[config.mk]
export PLATFORM = ihp-sg13g2
export DESIGN_NAME = keypad_scanner_flat
export DESIGN_NICKNAME = d
export VERILOG_FILES = /design/src/rtl/keypad_pkg.sv /design/src/rtl/keypad_if.sv /design/src/rtl/keypad_debounce.sv /design/src/rtl/keypad_scanner.sv /design/src/flat_wrapper.sv
export SDC_FILE = /design/constraint.sdc
export NUM_CORES = 1
export LEC_CHECK = 0
export BUFFER_PORTS_ARGS = -buffer_cell sg13g2_buf_2
export CAP_MARGIN = 20
export CORE_UTILIZATION = 55
export DETAILED_ROUTE_END_ITERATION = 8
export GPL_ROUTABILITY_DRIVEN = 0
export PLACE_DENSITY = 0.84
export SYNTH_ARGS = -nofsm -noshare
export SYNTH_HDL_FRONTEND = slang
export SYNTH_SLANG_ARGS = --single-unit
[constraint.sdc]
create_clock -name clk -period 2.4 [get_ports clk]
set_input_delay 0.24 -clock clk [delete_from_list [all_inputs] [get_ports clk]]
set_output_delay 0.24 -clock clk [all_outputs]
set_load 0.005 [all_outputs]
[src/rtl/keypad_pkg.sv]
`default_nettype none
// +--------------------------------------------------------------------+
// | keypad_pkg : shared types, constants and row decode for the 4x4     |
// | keypad scanner.                            Revision: 1.0            |
// +--------------------------------------------------------------------+
package keypad_pkg;

    typedef enum logic [1:0] {
        IDLE     = 2'd0,
        DEBOUNCE = 2'd1,
        PRESSED  = 2'd2,
        RELEASE  = 2'd3
    } scan_state_t;

    localparam logic [3:0] KC_RESET = 4'b1110;

    // Returns {valid, multi, row[1:0]} for one column's active-low row return.
    function automatic logic [3:0] row_code(input logic [3:0] kr);
        logic [3:0] res;
        res = 4'b0000;
        case (kr)
            4'b1111: res = 4'b0000;
            4'b1110: res = 4'b1000;
            4'b1101: res = 4'b1001;
            4'b1011: res = 4'b1010;
            4'b0111: res = 4'b1011;
            default: res = 4'b0100;
        endcase
        return res;
    endfunction

endpackage
`default_nettype wire

[src/rtl/keypad_if.sv]
`default_nettype none
// +--------------------------------------------------------------------+
// | keypad_if : keypad matrix lines and debounced key outputs.         |
// |                                            Revision: 1.0            |
// +--------------------------------------------------------------------+
interface keypad_if;
    logic [3:0] kr;
    logic [3:0] kc;
    logic       key_valid;
    logic [3:0] key_code;
    logic       key_held;

    modport master (input kr, output kc, key_valid, key_code, key_held);
    modport slave  (output kr, input kc, key_valid, key_code, key_held);
endinterface
`default_nettype wire

[src/rtl/keypad_debounce.sv]
`default_nettype none
// +--------------------------------------------------------------------+
// | keypad_debounce : scan-rate press/release debounce FSM and key      |
// | outputs.                                   Revision: 1.0            |
// +--------------------------------------------------------------------+
module keypad_debounce
    import keypad_pkg::*;
#(
    parameter int DEBOUNCE_SCANS = 4
) (
    input  logic       clk,
    input  logic       rst_n,
    input  logic       scan_done,
    input  logic       scan_hit,
    input  logic [3:0] scan_code,
    output logic       key_valid,
    output logic [3:0] key_code,
    output logic       key_held
);

    localparam int              CW      = $clog2(DEBOUNCE_SCANS + 1);
    localparam logic [CW-1:0]   CNT_MAX = CW'(DEBOUNCE_SCANS);

    scan_state_t   state_q, state_d;
    logic [3:0]    cand_q, cand_d;
    logic [CW-1:0] cnt_q, cnt_d;
    logic          valid_q, valid_d;
    logic [3:0]    code_q, code_d;
    logic          held_q, held_d;
    logic [CW-1:0] w_cnt_inc;

    always_ff @(posedge clk or negedge rst_n) begin
        if (!rst_n) begin
            state_q <= IDLE;
            cand_q  <= 4'h0;
            cnt_q   <= '0;
            valid_q <= 1'b0;
            code_q  <= 4'h0;
            held_q  <= 1'b0;
        end else begin
            state_q <= state_d;
            cand_q  <= cand_d;
            cnt_q   <= cnt_d;
            valid_q <= valid_d;
            code_q  <= code_d;
            held_q  <= held_d;
        end
    end

    always_comb begin
        state_d   = state_q;
        cand_d    = cand_q;
        cnt_d     = cnt_q;
        valid_d   = 1'b0;
        code_d    = code_q;
        held_d    = held_q;
        w_cnt_inc = (cnt_q == CNT_MAX) ? cnt_q : cnt_q + CW'(1);
        if (scan_done) begin
            case (state_q)
                IDLE: begin
                    if (scan_hit) begin
                        state_d = DEBOUNCE;
                        cand_d  = scan_code;
                        cnt_d   = CW'(1);
                    end
                end
                DEBOUNCE: begin
                    if (!scan_hit) begin
                        state_d = IDLE;
                        cnt_d   = '0;
                    end else if (scan_code == cand_q) begin
                        cnt_d = w_cnt_inc;
                        if (w_cnt_inc == CNT_MAX) begin
                            state_d = PRESSED;
                            code_d  = cand_q;
                            held_d  = 1'b1;
                            valid_d = 1'b1;
                        end
                    end else begin
                        cand_d = scan_code;
                        cnt_d  = CW'(1);
                    end
                end
                PRESSED: begin
                    if (!(scan_hit && scan_code == cand_q)) begin
                        state_d = RELEASE;
                        cnt_d   = scan_hit ? '0 : CW'(1);
                    end
                end
                RELEASE: begin
                    // A different key only restarts the release count; it cannot be accepted yet.
                    if (!scan_hit) begin
                        cnt_d = w_cnt_inc;
                        if (w_cnt_inc == CNT_MAX) begin
                            state_d = IDLE;
                            held_d  = 1'b0;
                            cnt_d   = '0;
                        end
                    end else if (scan_code == cand_q) begin
                        state_d = PRESSED;
                        cnt_d   = '0;
                    end else begin
                        cnt_d = '0;
                    end
                end
                default: state_d = IDLE;
            endcase
        end
    end

    assign key_valid = valid_q;
    assign key_code  = code_q;
    assign key_held  = held_q;

endmodule
`default_nettype wire

[src/rtl/keypad_scanner.sv]
`default_nettype none
// +--------------------------------------------------------------------+
// | keypad_scanner : column strobe, per-scan hit accumulation with      |
// | ghost rejection, feeding the debounce FSM. Revision: 1.0            |
// +--------------------------------------------------------------------+
module keypad_scanner
    import keypad_pkg::*;
#(
    parameter int CLK_DIV        = 50000,
    parameter int DEBOUNCE_SCANS = 4
) (
    input  logic     clk,
    input  logic     rst_n,
    keypad_if.master bus
);

    localparam int PW = (CLK_DIV > 1) ? $clog2(CLK_DIV) : 1;

    logic [PW-1:0] presc_q, presc_d;
    logic [1:0]    col_q, col_d;
    logic [1:0]    hits_q, hits_d;
    logic          bad_q, bad_d;
    logic [3:0]    code_q, code_d;

    logic          w_tick;
    logic [3:0]    w_rc;
    logic [1:0]    w_hits;
    logic          w_bad;
    logic [3:0]    w_code;
    logic          w_scan_done;
    logic          w_scan_hit;
    logic [7:0]    w_kc_rot;

    always_ff @(posedge clk or negedge rst_n) begin
        if (!rst_n) begin
            presc_q <= '0;
            col_q   <= 2'd0;
            hits_q  <= 2'd0;
            bad_q   <= 1'b0;
            code_q  <= 4'h0;
        end else begin
            presc_q <= presc_d;
            col_q   <= col_d;
            hits_q  <= hits_d;
            bad_q   <= bad_d;
            code_q  <= code_d;
        end
    end

    always_comb begin
        presc_d = presc_q;
        col_d   = col_q;
        hits_d  = hits_q;
        bad_d   = bad_q;
        code_d  = code_q;
        w_tick  = (presc_q == PW'(CLK_DIV - 1));
        w_rc    = row_code(bus.kr);
        // Accumulated view including the column being sampled now; hits saturate at 2.
        w_hits  = hits_q;
        w_bad   = bad_q | w_rc[2];
        w_code  = code_q;
        if (w_rc[3]) begin
            w_hits = (hits_q == 2'd2) ? 2'd2 : hits_q + 2'd1;
            w_code = {w_rc[1:0], col_q};
        end
        if (w_tick) begin
            presc_d = '0;
            col_d   = col_q + 2'd1;
            if (col_q == 2'd3) begin
                hits_d = 2'd0;
                bad_d  = 1'b0;
                code_d = 4'h0;
            end else begin
                hits_d = w_hits;
                bad_d  = w_bad;
                code_d = w_code;
            end
        end else begin
            presc_d = presc_q + PW'(1);
        end
        w_scan_done = w_tick && (col_q == 2'd3);
        w_scan_hit  = (w_hits == 2'd1) && !w_bad;
    end

    assign w_kc_rot = {KC_RESET, KC_RESET} << col_q;
    assign bus.kc   = w_kc_rot[7:4];

    keypad_debounce #(
        .DEBOUNCE_SCANS(DEBOUNCE_SCANS)
    ) u_debounce (
        .clk       (clk),
        .rst_n     (rst_n),
        .scan_done (w_scan_done),
        .scan_hit  (w_scan_hit),
        .scan_code (w_code),
        .key_valid (bus.key_valid),
        .key_code  (bus.key_code),
        .key_held  (bus.key_held)
    );

endmodule
`default_nettype wire

[src/flat_wrapper.sv]
// flat-port wrapper written by rule: the top's interface ports become plain ports
module keypad_scanner_flat import keypad_pkg::*;
#(
    parameter int CLK_DIV        = 50000,
    parameter int DEBOUNCE_SCANS = 4
)
  (clk, rst_n, bus_kr, bus_kc, bus_key_valid, bus_key_code, bus_key_held);
  keypad_if bus_i ();
  input  logic clk;
  input  logic rst_n;
  input wire logic [$bits(bus_i.kr)-1:0] bus_kr;
  output wire logic [$bits(bus_i.kc)-1:0] bus_kc;
  output wire logic [$bits(bus_i.key_valid)-1:0] bus_key_valid;
  output wire logic [$bits(bus_i.key_code)-1:0] bus_key_code;
  output wire logic [$bits(bus_i.key_held)-1:0] bus_key_held;
  assign bus_i.kr = bus_kr;
  assign bus_kc = bus_i.kc;
  assign bus_key_valid = bus_i.key_valid;
  assign bus_key_code = bus_i.key_code;
  assign bus_key_held = bus_i.key_held;
  keypad_scanner #(.CLK_DIV(CLK_DIV), .DEBOUNCE_SCANS(DEBOUNCE_SCANS)) u_core (.clk(clk), .rst_n(rst_n), .bus(bus_i));
endmodule
Yosys cells after proc, flatten, opt, wreduce, memory -nomap -nowiden

Cells that the tools add are included.

Input port bits: 6
Output and inout bits: 10
Word-level logic and storage cells: 97
Register bits after elaboration: 40

$add $sub $neg: 4
Equality and inequality tests: 27
Muxes and demuxes: 41
Reductions and logical operators: 12
Shift-type cells: 1
Bitwise gates (word level): 1

Operators by type and width:

| cell                                            | count |
|---|---|
| 2-to-1 mux 2 bit                                | 11 |
| 2-to-1 mux 3 bit                                | 7 |
| 2-to-1 mux 4 bit                                | 5 |
| one-hot mux 4 bit (5 select lines)              | 1 |
| adder 16 x 1 -> 16 bit, second input constant   | 1 |
| == test 16 bit, second input constant           | 1 |
| == test 4 bit, second input constant            | 4 |
| 2-to-1 mux 16 bit                               | 1 |
| != test 2 bit, second input constant            | 8 |
| AND reduction 7 bit                             | 2 |
| 2-to-1 mux 1 bit                                | 12 |
| != test 3 bit, second input constant            | 4 |
| one-hot mux 3 bit (4 select lines)              | 1 |
| AND reduction 5 bit                             | 2 |
| == test 2 bit, second input constant            | 4 |
| one-hot mux 2 bit (4 select lines)              | 1 |
| one-hot mux 4 bit (2 select lines)              | 1 |
| left shift 8 x 2 -> 8 bit, first input constant | 1 |
| == test 3 bit, second input constant            | 2 |
| adder 2 x 1 -> 2 bit, second input constant     | 2 |
| == test 2 x 1 -> 1 bit, second input constant   | 2 |
| == test 4 x 3 -> 1 bit, second input constant   | 1 |
| == test 4 bit                                   | 1 |
| nonzero test 2 bit                              | 2 |
| other kinds (7)                                 | 9 |

Depth between registers and ports, before layout

Gate-level depths: netlist (run 1).

Depth in word-level cells: 8
Mapped depth: 10
Depth with buffers taken out: 8

By module

From an unflattened synthesis (run 1), not the netlist that was laid out.

Cells, all modules: 216
Area, all modules: 3795.5 µm²

Modules (own cells, without submodules):

| module          | times used | cells each | area an instance (µm²) | sequential area each (µm²) |
|---|---|---|---|---|
| keypad_scanner  | 1          | 134        | 2349.6                 | 1224.7 |
| keypad_debounce | 1          | 82         | 1445.9                 | 734.8 |

Worst setup path before layout (run 1)

OpenSTA, ideal clock, no wires.

Path kind: input to register
Start: input port bus_kr[0]
End: register u_core.u_debounce.code_q[2] (netlist: u_core.u_debounce.key_code[2])
Required time: 2.278 ns
Data arrival time: 1.549 ns
Slack: 0.729 ns
Library setup time: 0.122 ns
Stages on the path: 8
Path buffers: 0
Cell sequence: nand3_1 -> xnor2_1 -> a21o_1 -> nand4_1 -> nor3_2 -> nand2_2 -> nor4_2 -> mux2_1

Cells in the longest elaborated chain, start to end: 6
Elaborated cells between the ends (all ways): 14
Classes of those cells: 7 x eq/ne; 3 x mux; 1 x bitwise; 3 x reduce/logical

Ends and longest elaborated chain:

| what                                                               | line                                       | RTL |
|---|---|---|
| start: declaration                                                 | flat_wrapper.sv:11                         | `input wire logic [$bits(bus_i.kr)-1:0] bus_kr;` |
| == test 4 x 3 -> 1 bit / == test 4 bit (equally long branches)     | keypad_pkg.sv:21                           | `case (kr)` |
| one-hot mux 4 bit (5 select lines) *                               | keypad_pkg.sv:21                           |  |
| 2-to-1 mux 2 bit / bitwise OR 1 bit (equally long branches)        | keypad_scanner.sv:62, keypad_scanner.sv:60 |  |
| == test 2 x 1 -> 1 bit / logical NOT 1 bit (equally long branches) | keypad_scanner.sv:82                       | `w_scan_hit = (w_hits == 2'd1) && !w_bad;` |
| logical AND 1 bit                                                  | keypad_scanner.sv:82                       |  |
| AND reduction 5 bit (no source line) *                             | --                                         |  |
| end signal: assignment                                             | keypad_debounce.sv:45                      | `code_q <= code_d;` |
| end: declaration                                                   | keypad_debounce.sv:28                      | `logic [3:0] code_q, code_d;` |

Every way passes the cells marked *; elsewhere a longest branch is shown, timed or not.
A chain may end at the register's enable or synchronous reset.

Worst setup path after layout (run 1)

Start: register u_core.presc_q[0]
End: register u_core.u_debounce.cand_q[2]

Cells in the longest elaborated chain, start to end: 3

Ends and longest elaborated chain:

| what                                 | line                  | RTL |
|---|---|---|
| start: declaration                   | keypad_scanner.sv:19  | `logic [PW-1:0] presc_q, presc_d;` |
| start signal: assignment             | keypad_scanner.sv:42  | `presc_q <= presc_d;` |
| == test 16 bit                       | keypad_scanner.sv:56  | `w_tick = (presc_q == PW'(CLK_DIV - 1));` |
| logical AND 1 bit                    | keypad_scanner.sv:81  | `w_scan_done = w_tick && (col_q == 2'd3);` |
| AND reduction 5 bit (no source line) | --                    |  |
| end signal: assignment               | keypad_debounce.sv:42 | `cand_q <= cand_d;` |
| end: declaration                     | keypad_debounce.sv:25 | `logic [3:0] cand_q, cand_d;` |

No other way between the ends.

==> results.cfg, run 1 <==
[run_status]
outcome = finished, final reports clean

[route]
wire_per_inst_um = 23.50
drc = 0
drt_iter0_markers = 133
viasPerCell = 6.588
ant_nets = 0
wirelength_um = 6791
firstDrtPassIters = 5
vias = 1904

[yosys]
synthSimpleGateAreaFrac_pct = 26.48
ys_ff_latch = 40
synth_compound_area_share_pct = 11.03
synth_mux_area_share_pct = 3.939
synth.area.top_cells = dfrbpq_1 (47%), nor2_1 (4.9%), xnor2_1 (4.9%)
synthCells = 262
synthXorXnorAreaFrac_pct = 7.352
syn_avg_cell_area_um2 = 15.82
synth_comb_area_leader = simple AND/OR/NAND/NOR gates
yosys.area.top_type = dfrbpq_1
synth_top_area_share_pct = 47.27
synth_area_mm2 = 0.004146
yosys_warnings = 1
synth-seq-area-share_pct = 47.27
ys_types = 29
synth_fp_nets = 268

[placed_design]
dpl_cell_area_mm2 = 0.004289
hpwl_um = 5397
port_buffers = 15
place_ws_ns = 0.4147

[die]
dieArea_mm2 = 0.01484
chipWidth_um = 121.8
tapcell.inserted = 0
start_util_pct = 57.70
die_h_um = 121.8
core_mm2 = 0.007185
rows = 22
io-pin-count = 16

[worst_setup_path]
path_class = flop to flop
reg2reg_depth = 7
reg2reg_slack_ns = 0.54
r2r_end = u_core.u_debounce.cand_q[2]$_DFFE_PN0P_
required_ns = 2.51
start_kind = flop
cp-end-kind = flop
crit_arrival_ns = 1.96
r2r_start = u_core.presc_q[0]$_DFF_PN0_
critPathMaxFanout = 6

[sta]
max-slew-margin-rel_pct = 87.43
finalClockSkew_ns = 0.004025
clock.fmax_mhz = 538.7
fin_ws_ns = 0.5437
setup_viol = 0
hold_viol_final = 0
drv_fanout = 0
whs_ns = 0.2742
period_share_pct = 77.35
rsz0062_at_grt = false
fin_crit_ns = 1.856
worst_pin_slew_ns = 0.3152
setup_tns_ns = 0
drv_slew = 0

[power_and_ir_drop]
power.leakage_nw = 193.8
vdd_drop_max_uv = 2652
power_density_mw_per_mm2 = 271.6

[finish]
nets = 297
final_common_cell = dfrbpq_1
drive_gt1_share_pct = 9.689
num_antenna_cells = 0
post-route-cell-area_mm2 = 0.004420
syn2layout_area_growth_pct = 6.608
layout_common_cells = dfrbpq_1 (40), nor2_1 (28), nand2_1 (21), o21ai_1 (19), nand3_1 (18)

[grt]
grt_pass1_wl_um = 11390
antenna_found_initial = 0
grt_overflow = 0
track_usage_pct = 6.910
grt_max_degree = 9
grt_pass1_vias = 1893

[clock_tree]
cts_made_buffers = 9
clockRootBuffer = buf_4
clk_path_buf_depth = 2
hold_buffers = 0
clk_pin_slew_worst_paths_ns = 0.04
clk_latency_ns = 0.22
cts_setup_buffers = 0
cts.sinks = 40
cts_tree = built
h-tree-depth = 3
cts-resized-gates = 0

[min_path]
hold_path.class = input port to async pin

[run]
maxCapViolCount = 0
==> worst max path at each step <==
| stage | depth (start not counted) | to | start | slack [ns] |
|---|---|---|---|---|
| after global routing | 7 | u_core.u_debounce.cand_q[2]$_DFFE_PN0P_ | u_core.presc_q[0]$_DFF_PN0_ | 0.33 |
| after CTS | 7 | u_core.u_debounce.cand_q[2]$_DFFE_PN0P_ | u_core.presc_q[0]$_DFF_PN0_ | 0.53 |
| after floorplan | 8 | u_core.u_debounce.key_code[2]$_DFFE_PN0P_ | bus_kr[0] | 0.73 |
| final | 7 | u_core.u_debounce.cand_q[2]$_DFFE_PN0P_ | u_core.presc_q[0]$_DFF_PN0_ | 0.54 |
| after global placement | 9 | u_core.u_debounce.key_code[3]$_DFFE_PN0P_ | bus_kr[1] | 0.50 |
| after detailed placement | 10 | u_core.u_debounce.key_code[3]$_DFFE_PN0P_ | bus_kr[0] | 0.41 |
==> where the power goes <==
group	internal (mW)	total [mW]	switching, mW
sequential	0.872	0.873	0.000519
clock	0.137	0.273	0.136
combinational	0.0179	0.0542	0.0363
total	1.03	1.20	0.173
==> synth_stat cells <==
master and number:
a21o_1 4, a21oi_1 11, a221oi_1 7, a22oi_1 3, and2_1 8, and3_1 2, and4_1 2, buf_1 5
buf_2 4, buf_4 1, dfrbpq_1 40, inv_1 14, mux2_1 9, nand2_1 21, nand2_2 1, nand2b_1 14
nand3_1 18, nand4_1 7, nor2_1 28, nor2_2 1, nor2b_1 8, nor3_1 4, nor3_2 1, nor4_1 4
nor4_2 1, o21ai_1 19, or2_1 4, xnor2_1 14, xor2_1 7
==> per-stage QoR <==
stage	util, %	power, mW	cells
after floorplan	-	0.9174	262
after global placement	59.70	0.9348	280
after detailed placement	59.70	0.9363	280
after CTS	61.52	1.204	289
after global routing	61.52	1.235	289
final	61.52	1.200	289
==> per-layer routing <==
metal	vias up	track usage, %	routed length, um
Metal1	990	-	-
Metal2	867	18.01	3740
Metal3	44	10.51	2896
Metal4	3	0	140
Metal5	-	0	12
==> layout make-up <==
class	count	area (um^2)
sequential	40	1960
clock buffer	9	130.6
multi-input combinational	198	2023
timing repair buffer	28	230.4
fill	375	2765
inverter	14	76.20
==> registers in the layout (all words and copies together), names as in the netlist <==
| name | flops |
|---|---|
| u_core.bad_q | 1 |
| u_core.u_debounce.key_code | 4 |
| u_core.u_debounce.state_q | 2 |
| u_core.code_q | 4 |
| u_core.u_debounce.cand_q | 4 |
| u_core.u_debounce.key_valid | 1 |
| u_core.u_debounce.cnt_q | 3 |
| u_core.u_debounce.key_held | 1 |
| u_core.hits_q | 2 |
| u_core.presc_q | 16 |
| u_core.col_q | 2 |
==> worst max-delay path, cell delays in order (launching register included) <==
cell and delay, ns:
dfrbpq_1 0.23, nand3_1 0.15, nor2_1 0.17, and4_1 0.26, nor2b_1 0.30, nand3_1 0.22
nor2_1 0.22, mux2_1 0.20
==> kinds of logic after synthesis <==
group / count (synthesis)
simple gates: 124
compound gates: 44
flops: 40
buf+inv: 24
xor+xnor: 21
mux: 9
No activity file was read; power rests on OpenSTA's default activity.
==> run 2, diff against run 1 <==
Clock period 2.4 ns to 1.89 ns, I/O delays scaled along.
==> results.cfg, run 2 (synthesis gave the netlist of run 1 again) <==
[worst_setup_path]
start_kind = flop
required_ns = 2.00
cpPeakStageDelay_ns = 0.24
reg2reg_slack_ns = 0.23
critical-path-top-delay-family = simple AND/OR/NAND/NOR gates
crit_arrival_ns = 1.77
cp-end-kind = flop
crit_top_cell = nor2_1
path_class = flop to flop
critPathMaxFanout = 6
crit_buf_inv = 0
crit_slowest_cell = dfrbpq_1
crit_chain = nor2_1 -> a21oi_1 -> a221oi_1 -> nor2_1 -> nor2b_1 -> nand3_1 -> nor2_1 -> mux2_1

[clock_tree]
cts_setup_buffers = 0
clockRootBuffer = buf_4
clk_path_buf_depth = 2
clk_latency_ns = 0.23
cts-resized-gates = 0
h-tree-depth = 3
cts_tree = built
clk_pin_slew_worst_paths_ns = 0.04
hold_buffers = 0
cts_made_buffers = 9
cts.sinks = 40

[sta]
rsz0062_at_grt = false
fin_crit_ns = 1.665
setup_tns_ns = 0
drv_fanout = 0
clock.fmax_mhz = 600.6
period_share_pct = 88.09
worst_pin_slew_ns = 0.2668
hold_viol_final = 0
setup_viol = 0
finalClockSkew_ns = 0.008536
max-slew-margin-rel_pct = 89.36
drv_slew = 0

[placed_design]
dpl_cell_area_mm2 = 0.004327
hpwl_um = 4980
port_buffers = 15

[die]
core_mm2 = 0.007185
chipWidth_um = 121.8
io-pin-count = 16
start_util_pct = 57.70
tapcell.inserted = 0
die_h_um = 121.8
rows = 22
dieArea_mm2 = 0.01484

[power_and_ir_drop]
vdd_drop_max_uv = 1378
total_power_mw = 1.536
power_density_mw_per_mm2 = 342.7
power.leakage_nw = 192.5

[route]
firstDrtPassIters = 4
ant_nets = 0
vias = 1862
metal4_wirelength_um = 129
wl_metal2_um = 3489
wirelength_um = 6480
drc = 0
wire_per_inst_um = 21.97
metal3_wirelength_um = 2830
drt_iter0_markers = 88
highest_layer = Metal5
viasPerCell = 6.312

[grt]
grt_pass1_vias = 1889
antenna_found_initial = 0
grt_max_degree = 9
grt_pass1_wl_um = 10630
track_usage_pct = 6.440
grt_overflow = 0

[finish]
nets = 303
drive_gt1_share_pct = 10.17
final_common_cell = dfrbpq_1
num_antenna_cells = 0
largest_register_ffs = 16
regMostFlops = u_core.presc_q
post-route-cell-area_mm2 = 0.004482
layout_common_cells = dfrbpq_1 (40), nor2_1 (28), nand2_1 (21), o21ai_1 (19), nand3_1 (18)
final_util_pct = 62.37
syn2layout_area_growth_pct = 8.096

[min_path]
hold_path.class = input port to async pin

[run_status]
outcome = finished, final reports clean

[run]
maxCapViolCount = 0
## run 2: cell count changes in the layout (fill, tap and decap cells not counted)
cell,change
buf_1,+4
buf_8,+1
buf_2,+1
## run 2: metal layers
layer   track usage [%]  up-vias
Metal5                0        -
Metal4          0.06431        3
Metal3            10.16       30
Metal2            16.24      829
Metal1                -     1000
## run 2: through the flow
| stage | worst slack [ns] | instances | hold WS [ns] |
|---|---|---|---|
| floorplan | 0.2700 | 262 | 0.2623 |
| global placement | 0.04900 | 285 | 0.2762 |
| detailed placement | -0.04747 | 285 | 0.2824 |
| CTS | 0.09392 | 294 | 0.1540 |
| global route | 0.04452 | 295 | 0.1429 |
| finish | 0.2250 | 295 | 0.1644 |
## run 2: final cells by class
type | instances | area, um^2
Multi-Input combinational cell | 198 | 2023
Clock buffer | 9 | 130.6
Fill cell | 367 | 2703
Inverter | 14 | 76.20
Timing Repair Buffer | 34 | 292.1
Sequential cell | 40 | 1960
## run 2: final timing paths
path                                              start                                      end  cells past startpoint
max                        u_core.hits_q[0]$_DFFE_PN0P_  u_core.u_debounce.cand_q[2]$_DFFE_PN0P_                      8
min                                               rst_n              u_core.col_q[1]$_DFFE_PN0P_                      1
max reg2reg                u_core.hits_q[0]$_DFFE_PN0P_  u_core.u_debounce.cand_q[2]$_DFFE_PN0P_                      8
min reg2reg                    u_core.bad_q$_DFFE_PN0P_                 u_core.bad_q$_DFFE_PN0P_                      2
max in group asynchronous                         rst_n             u_core.code_q[3]$_DFFE_PN0P_                      4
min in group clk               u_core.bad_q$_DFFE_PN0P_                 u_core.bad_q$_DFFE_PN0P_                      2
## run 2: power by group
part | internal [mW] | switching [mW] | total (mW)
logic | 0.0237 | 0.0455 | 0.0693
clock network | 0.174 | 0.184 | 0.358
registers | 1.11 | 0.000649 | 1.11
==> run 3, diff against run 2 <==
Settings changed: MAX_ROUTING_LAYER set to Metal4.
==> results.cfg, run 3 (synthesis gave the netlist of run 1 again) <==
[sta]
drv_slew = 0
max-slew-margin-rel_pct = 89.56
drv_fanout = 0
finalClockSkew_ns = 0.008053
rsz0062_at_grt = false
setup_tns_ns = 0
fin_ws_ns = 0.2329
period_share_pct = 87.68
worst_pin_slew_ns = 0.2617
setup_viol = 0
fin_crit_ns = 1.657
hold_viol_final = 0
clock.fmax_mhz = 603.5
whs_ns = 0.1590

[worst_setup_path]
crit_arrival_ns = 1.77
start_kind = flop
r2r_end = u_core.u_debounce.cand_q[2]$_DFFE_PN0P_
cp-end-kind = flop
crit_top_cell = nor2_1
critPathMaxFanout = 6
crit_chain = nor2_1 -> a21oi_1 -> a221oi_1 -> nor2_1 -> nor2b_1 -> nand3_1 -> nor2_1 -> mux2_1
reg2reg_depth = 8
crit_slowest_cell = dfrbpq_1
critical-path-top-delay-family = simple AND/OR/NAND/NOR gates
path_class = flop to flop
required_ns = 2.00
reg2reg_slack_ns = 0.23
crit_buf_inv = 0
cpPeakStageDelay_ns = 0.24
r2r_start = u_core.hits_q[0]$_DFFE_PN0P_

[finish]
nets = 303
layout_common_cells = dfrbpq_1 (40), nor2_1 (28), nand2_1 (21), o21ai_1 (19), nand3_1 (18)
post-route-cell-area_mm2 = 0.004482
final_cell_count_no_fill = 295
final_common_cell = dfrbpq_1
num_antenna_cells = 0
final_util_pct = 62.37
regMostFlops = u_core.presc_q
largest_register_ffs = 16
syn2layout_area_growth_pct = 8.096
drive_gt1_share_pct = 10.17

[die]
core_mm2 = 0.007185
dieArea_mm2 = 0.01484
io-pin-count = 16
start_util_pct = 57.70
die_h_um = 121.8
chipWidth_um = 121.8
tapcell.inserted = 0
rows = 22

[placed_design]
placedCellCount = 285
place_ws_ns = -0.04747
hpwl_um = 4980
port_buffers = 15
dpl_cell_area_mm2 = 0.004327

[clock_tree]
clk_pin_slew_worst_paths_ns = 0.04
h-tree-depth = 3
clockRootBuffer = buf_4
cts_made_buffers = 9
cts_tree = built
clk_latency_ns = 0.23
cts-resized-gates = 0
cts.sinks = 40
clk_path_buf_depth = 2
hold_buffers = 0

[min_path]
hold_path.class = input port to async pin

[route]
wirelength_um = 6440
ant_nets = 0
viasPerCell = 6.312
firstDrtPassIters = 4
vias = 1862
drt_iter0_markers = 106
wire_per_inst_um = 21.83
drc = 0

[run]
maxCapViolCount = 0

[power_and_ir_drop]
seqPwrFrac_pct = 72.2
comb_power_share_pct = 4.5
power_frac_clock_pct = 23.3
switchingPower_uw = 230.1
vdd_drop_max_uv = 1383
swShare_pct = 14.98
cell_internal_pwr_mw = 1.306
total_power_mw = 1.536
power.leakage_nw = 192.5
power_density_mw_per_mm2 = 342.7

[grt]
grt_pass1_wl_um = 10630
grt_pass1_vias = 1900
antenna_found_initial = 0
grt_overflow = 0
track_usage_pct = 8.943
grt_max_degree = 9

[run_status]
outcome = finished, final reports clean
[run 3: cell counts in the layout (fill, tap and decap cells not counted)]
Identical to the previous run, type by type.
[run 3: how the worst max path moves through the flow]
stage,startpoint,to,slack (ns),depth (start not counted)
after detailed placement,bus_kr[1],u_core.u_debounce.key_code[3]$_DFFE_PN0P_,-0.05,9
after floorplan,bus_kr[0],u_core.u_debounce.key_code[2]$_DFFE_PN0P_,0.27,8
final,u_core.hits_q[0]$_DFFE_PN0P_,u_core.u_debounce.cand_q[2]$_DFFE_PN0P_,0.23,8
after global routing,u_core.hits_q[0]$_DFFE_PN0P_,u_core.u_debounce.cand_q[2]$_DFFE_PN0P_,0.04,8
after CTS,u_core.hits_q[0]$_DFFE_PN0P_,u_core.u_debounce.key_code[3]$_DFFE_PN0P_,0.09,8
after global placement,bus_kr[1],u_core.u_debounce.key_code[2]$_DFFE_PN0P_,0.05,9
[run 3: what timing repair did]
item | CTS | global route
endpoints found under the hold margin | 0 | 0
setup endpoints to repair | 0 | 4
setup buffers | 0 | 1
[run 3: routing by layer]
| metal | part of all wire (%) | wire (um) | GRT usage (%) | vias to the layer above |
|---|---|---|---|---|
| Metal1 | - | - | - | 999 |
| Metal2 | 53 | 3409 | 16.24 | 824 |
| Metal3 | 44 | 2843 | 10.16 | 39 |
| Metal4 | 2.9 | 188 | 0.06431 | 0 |
| Metal5 | 0 | 0 | - | - |
[run 3: power groups by stage]
stage	Clock [mW]	Combinational [mW]	Sequential, mW
after detailed placement	0	0.0686	1.12
after floorplan	0	0.0433	1.12
after global routing	0.396	0.0772	1.11
after CTS	0.367	0.0689	1.11
final	0.358	0.0694	1.11
after global placement	0	0.0670	1.12
[run 3: final cells by class]
type / instances / area, um^2
inverters: 14 / 76.20
flip-flops and latches: 40 / 1960
clock buffers: 9 / 130.6
multi-input cells: 198 / 2023
fillers: 367 / 2703
repair buffers: 34 / 292.1
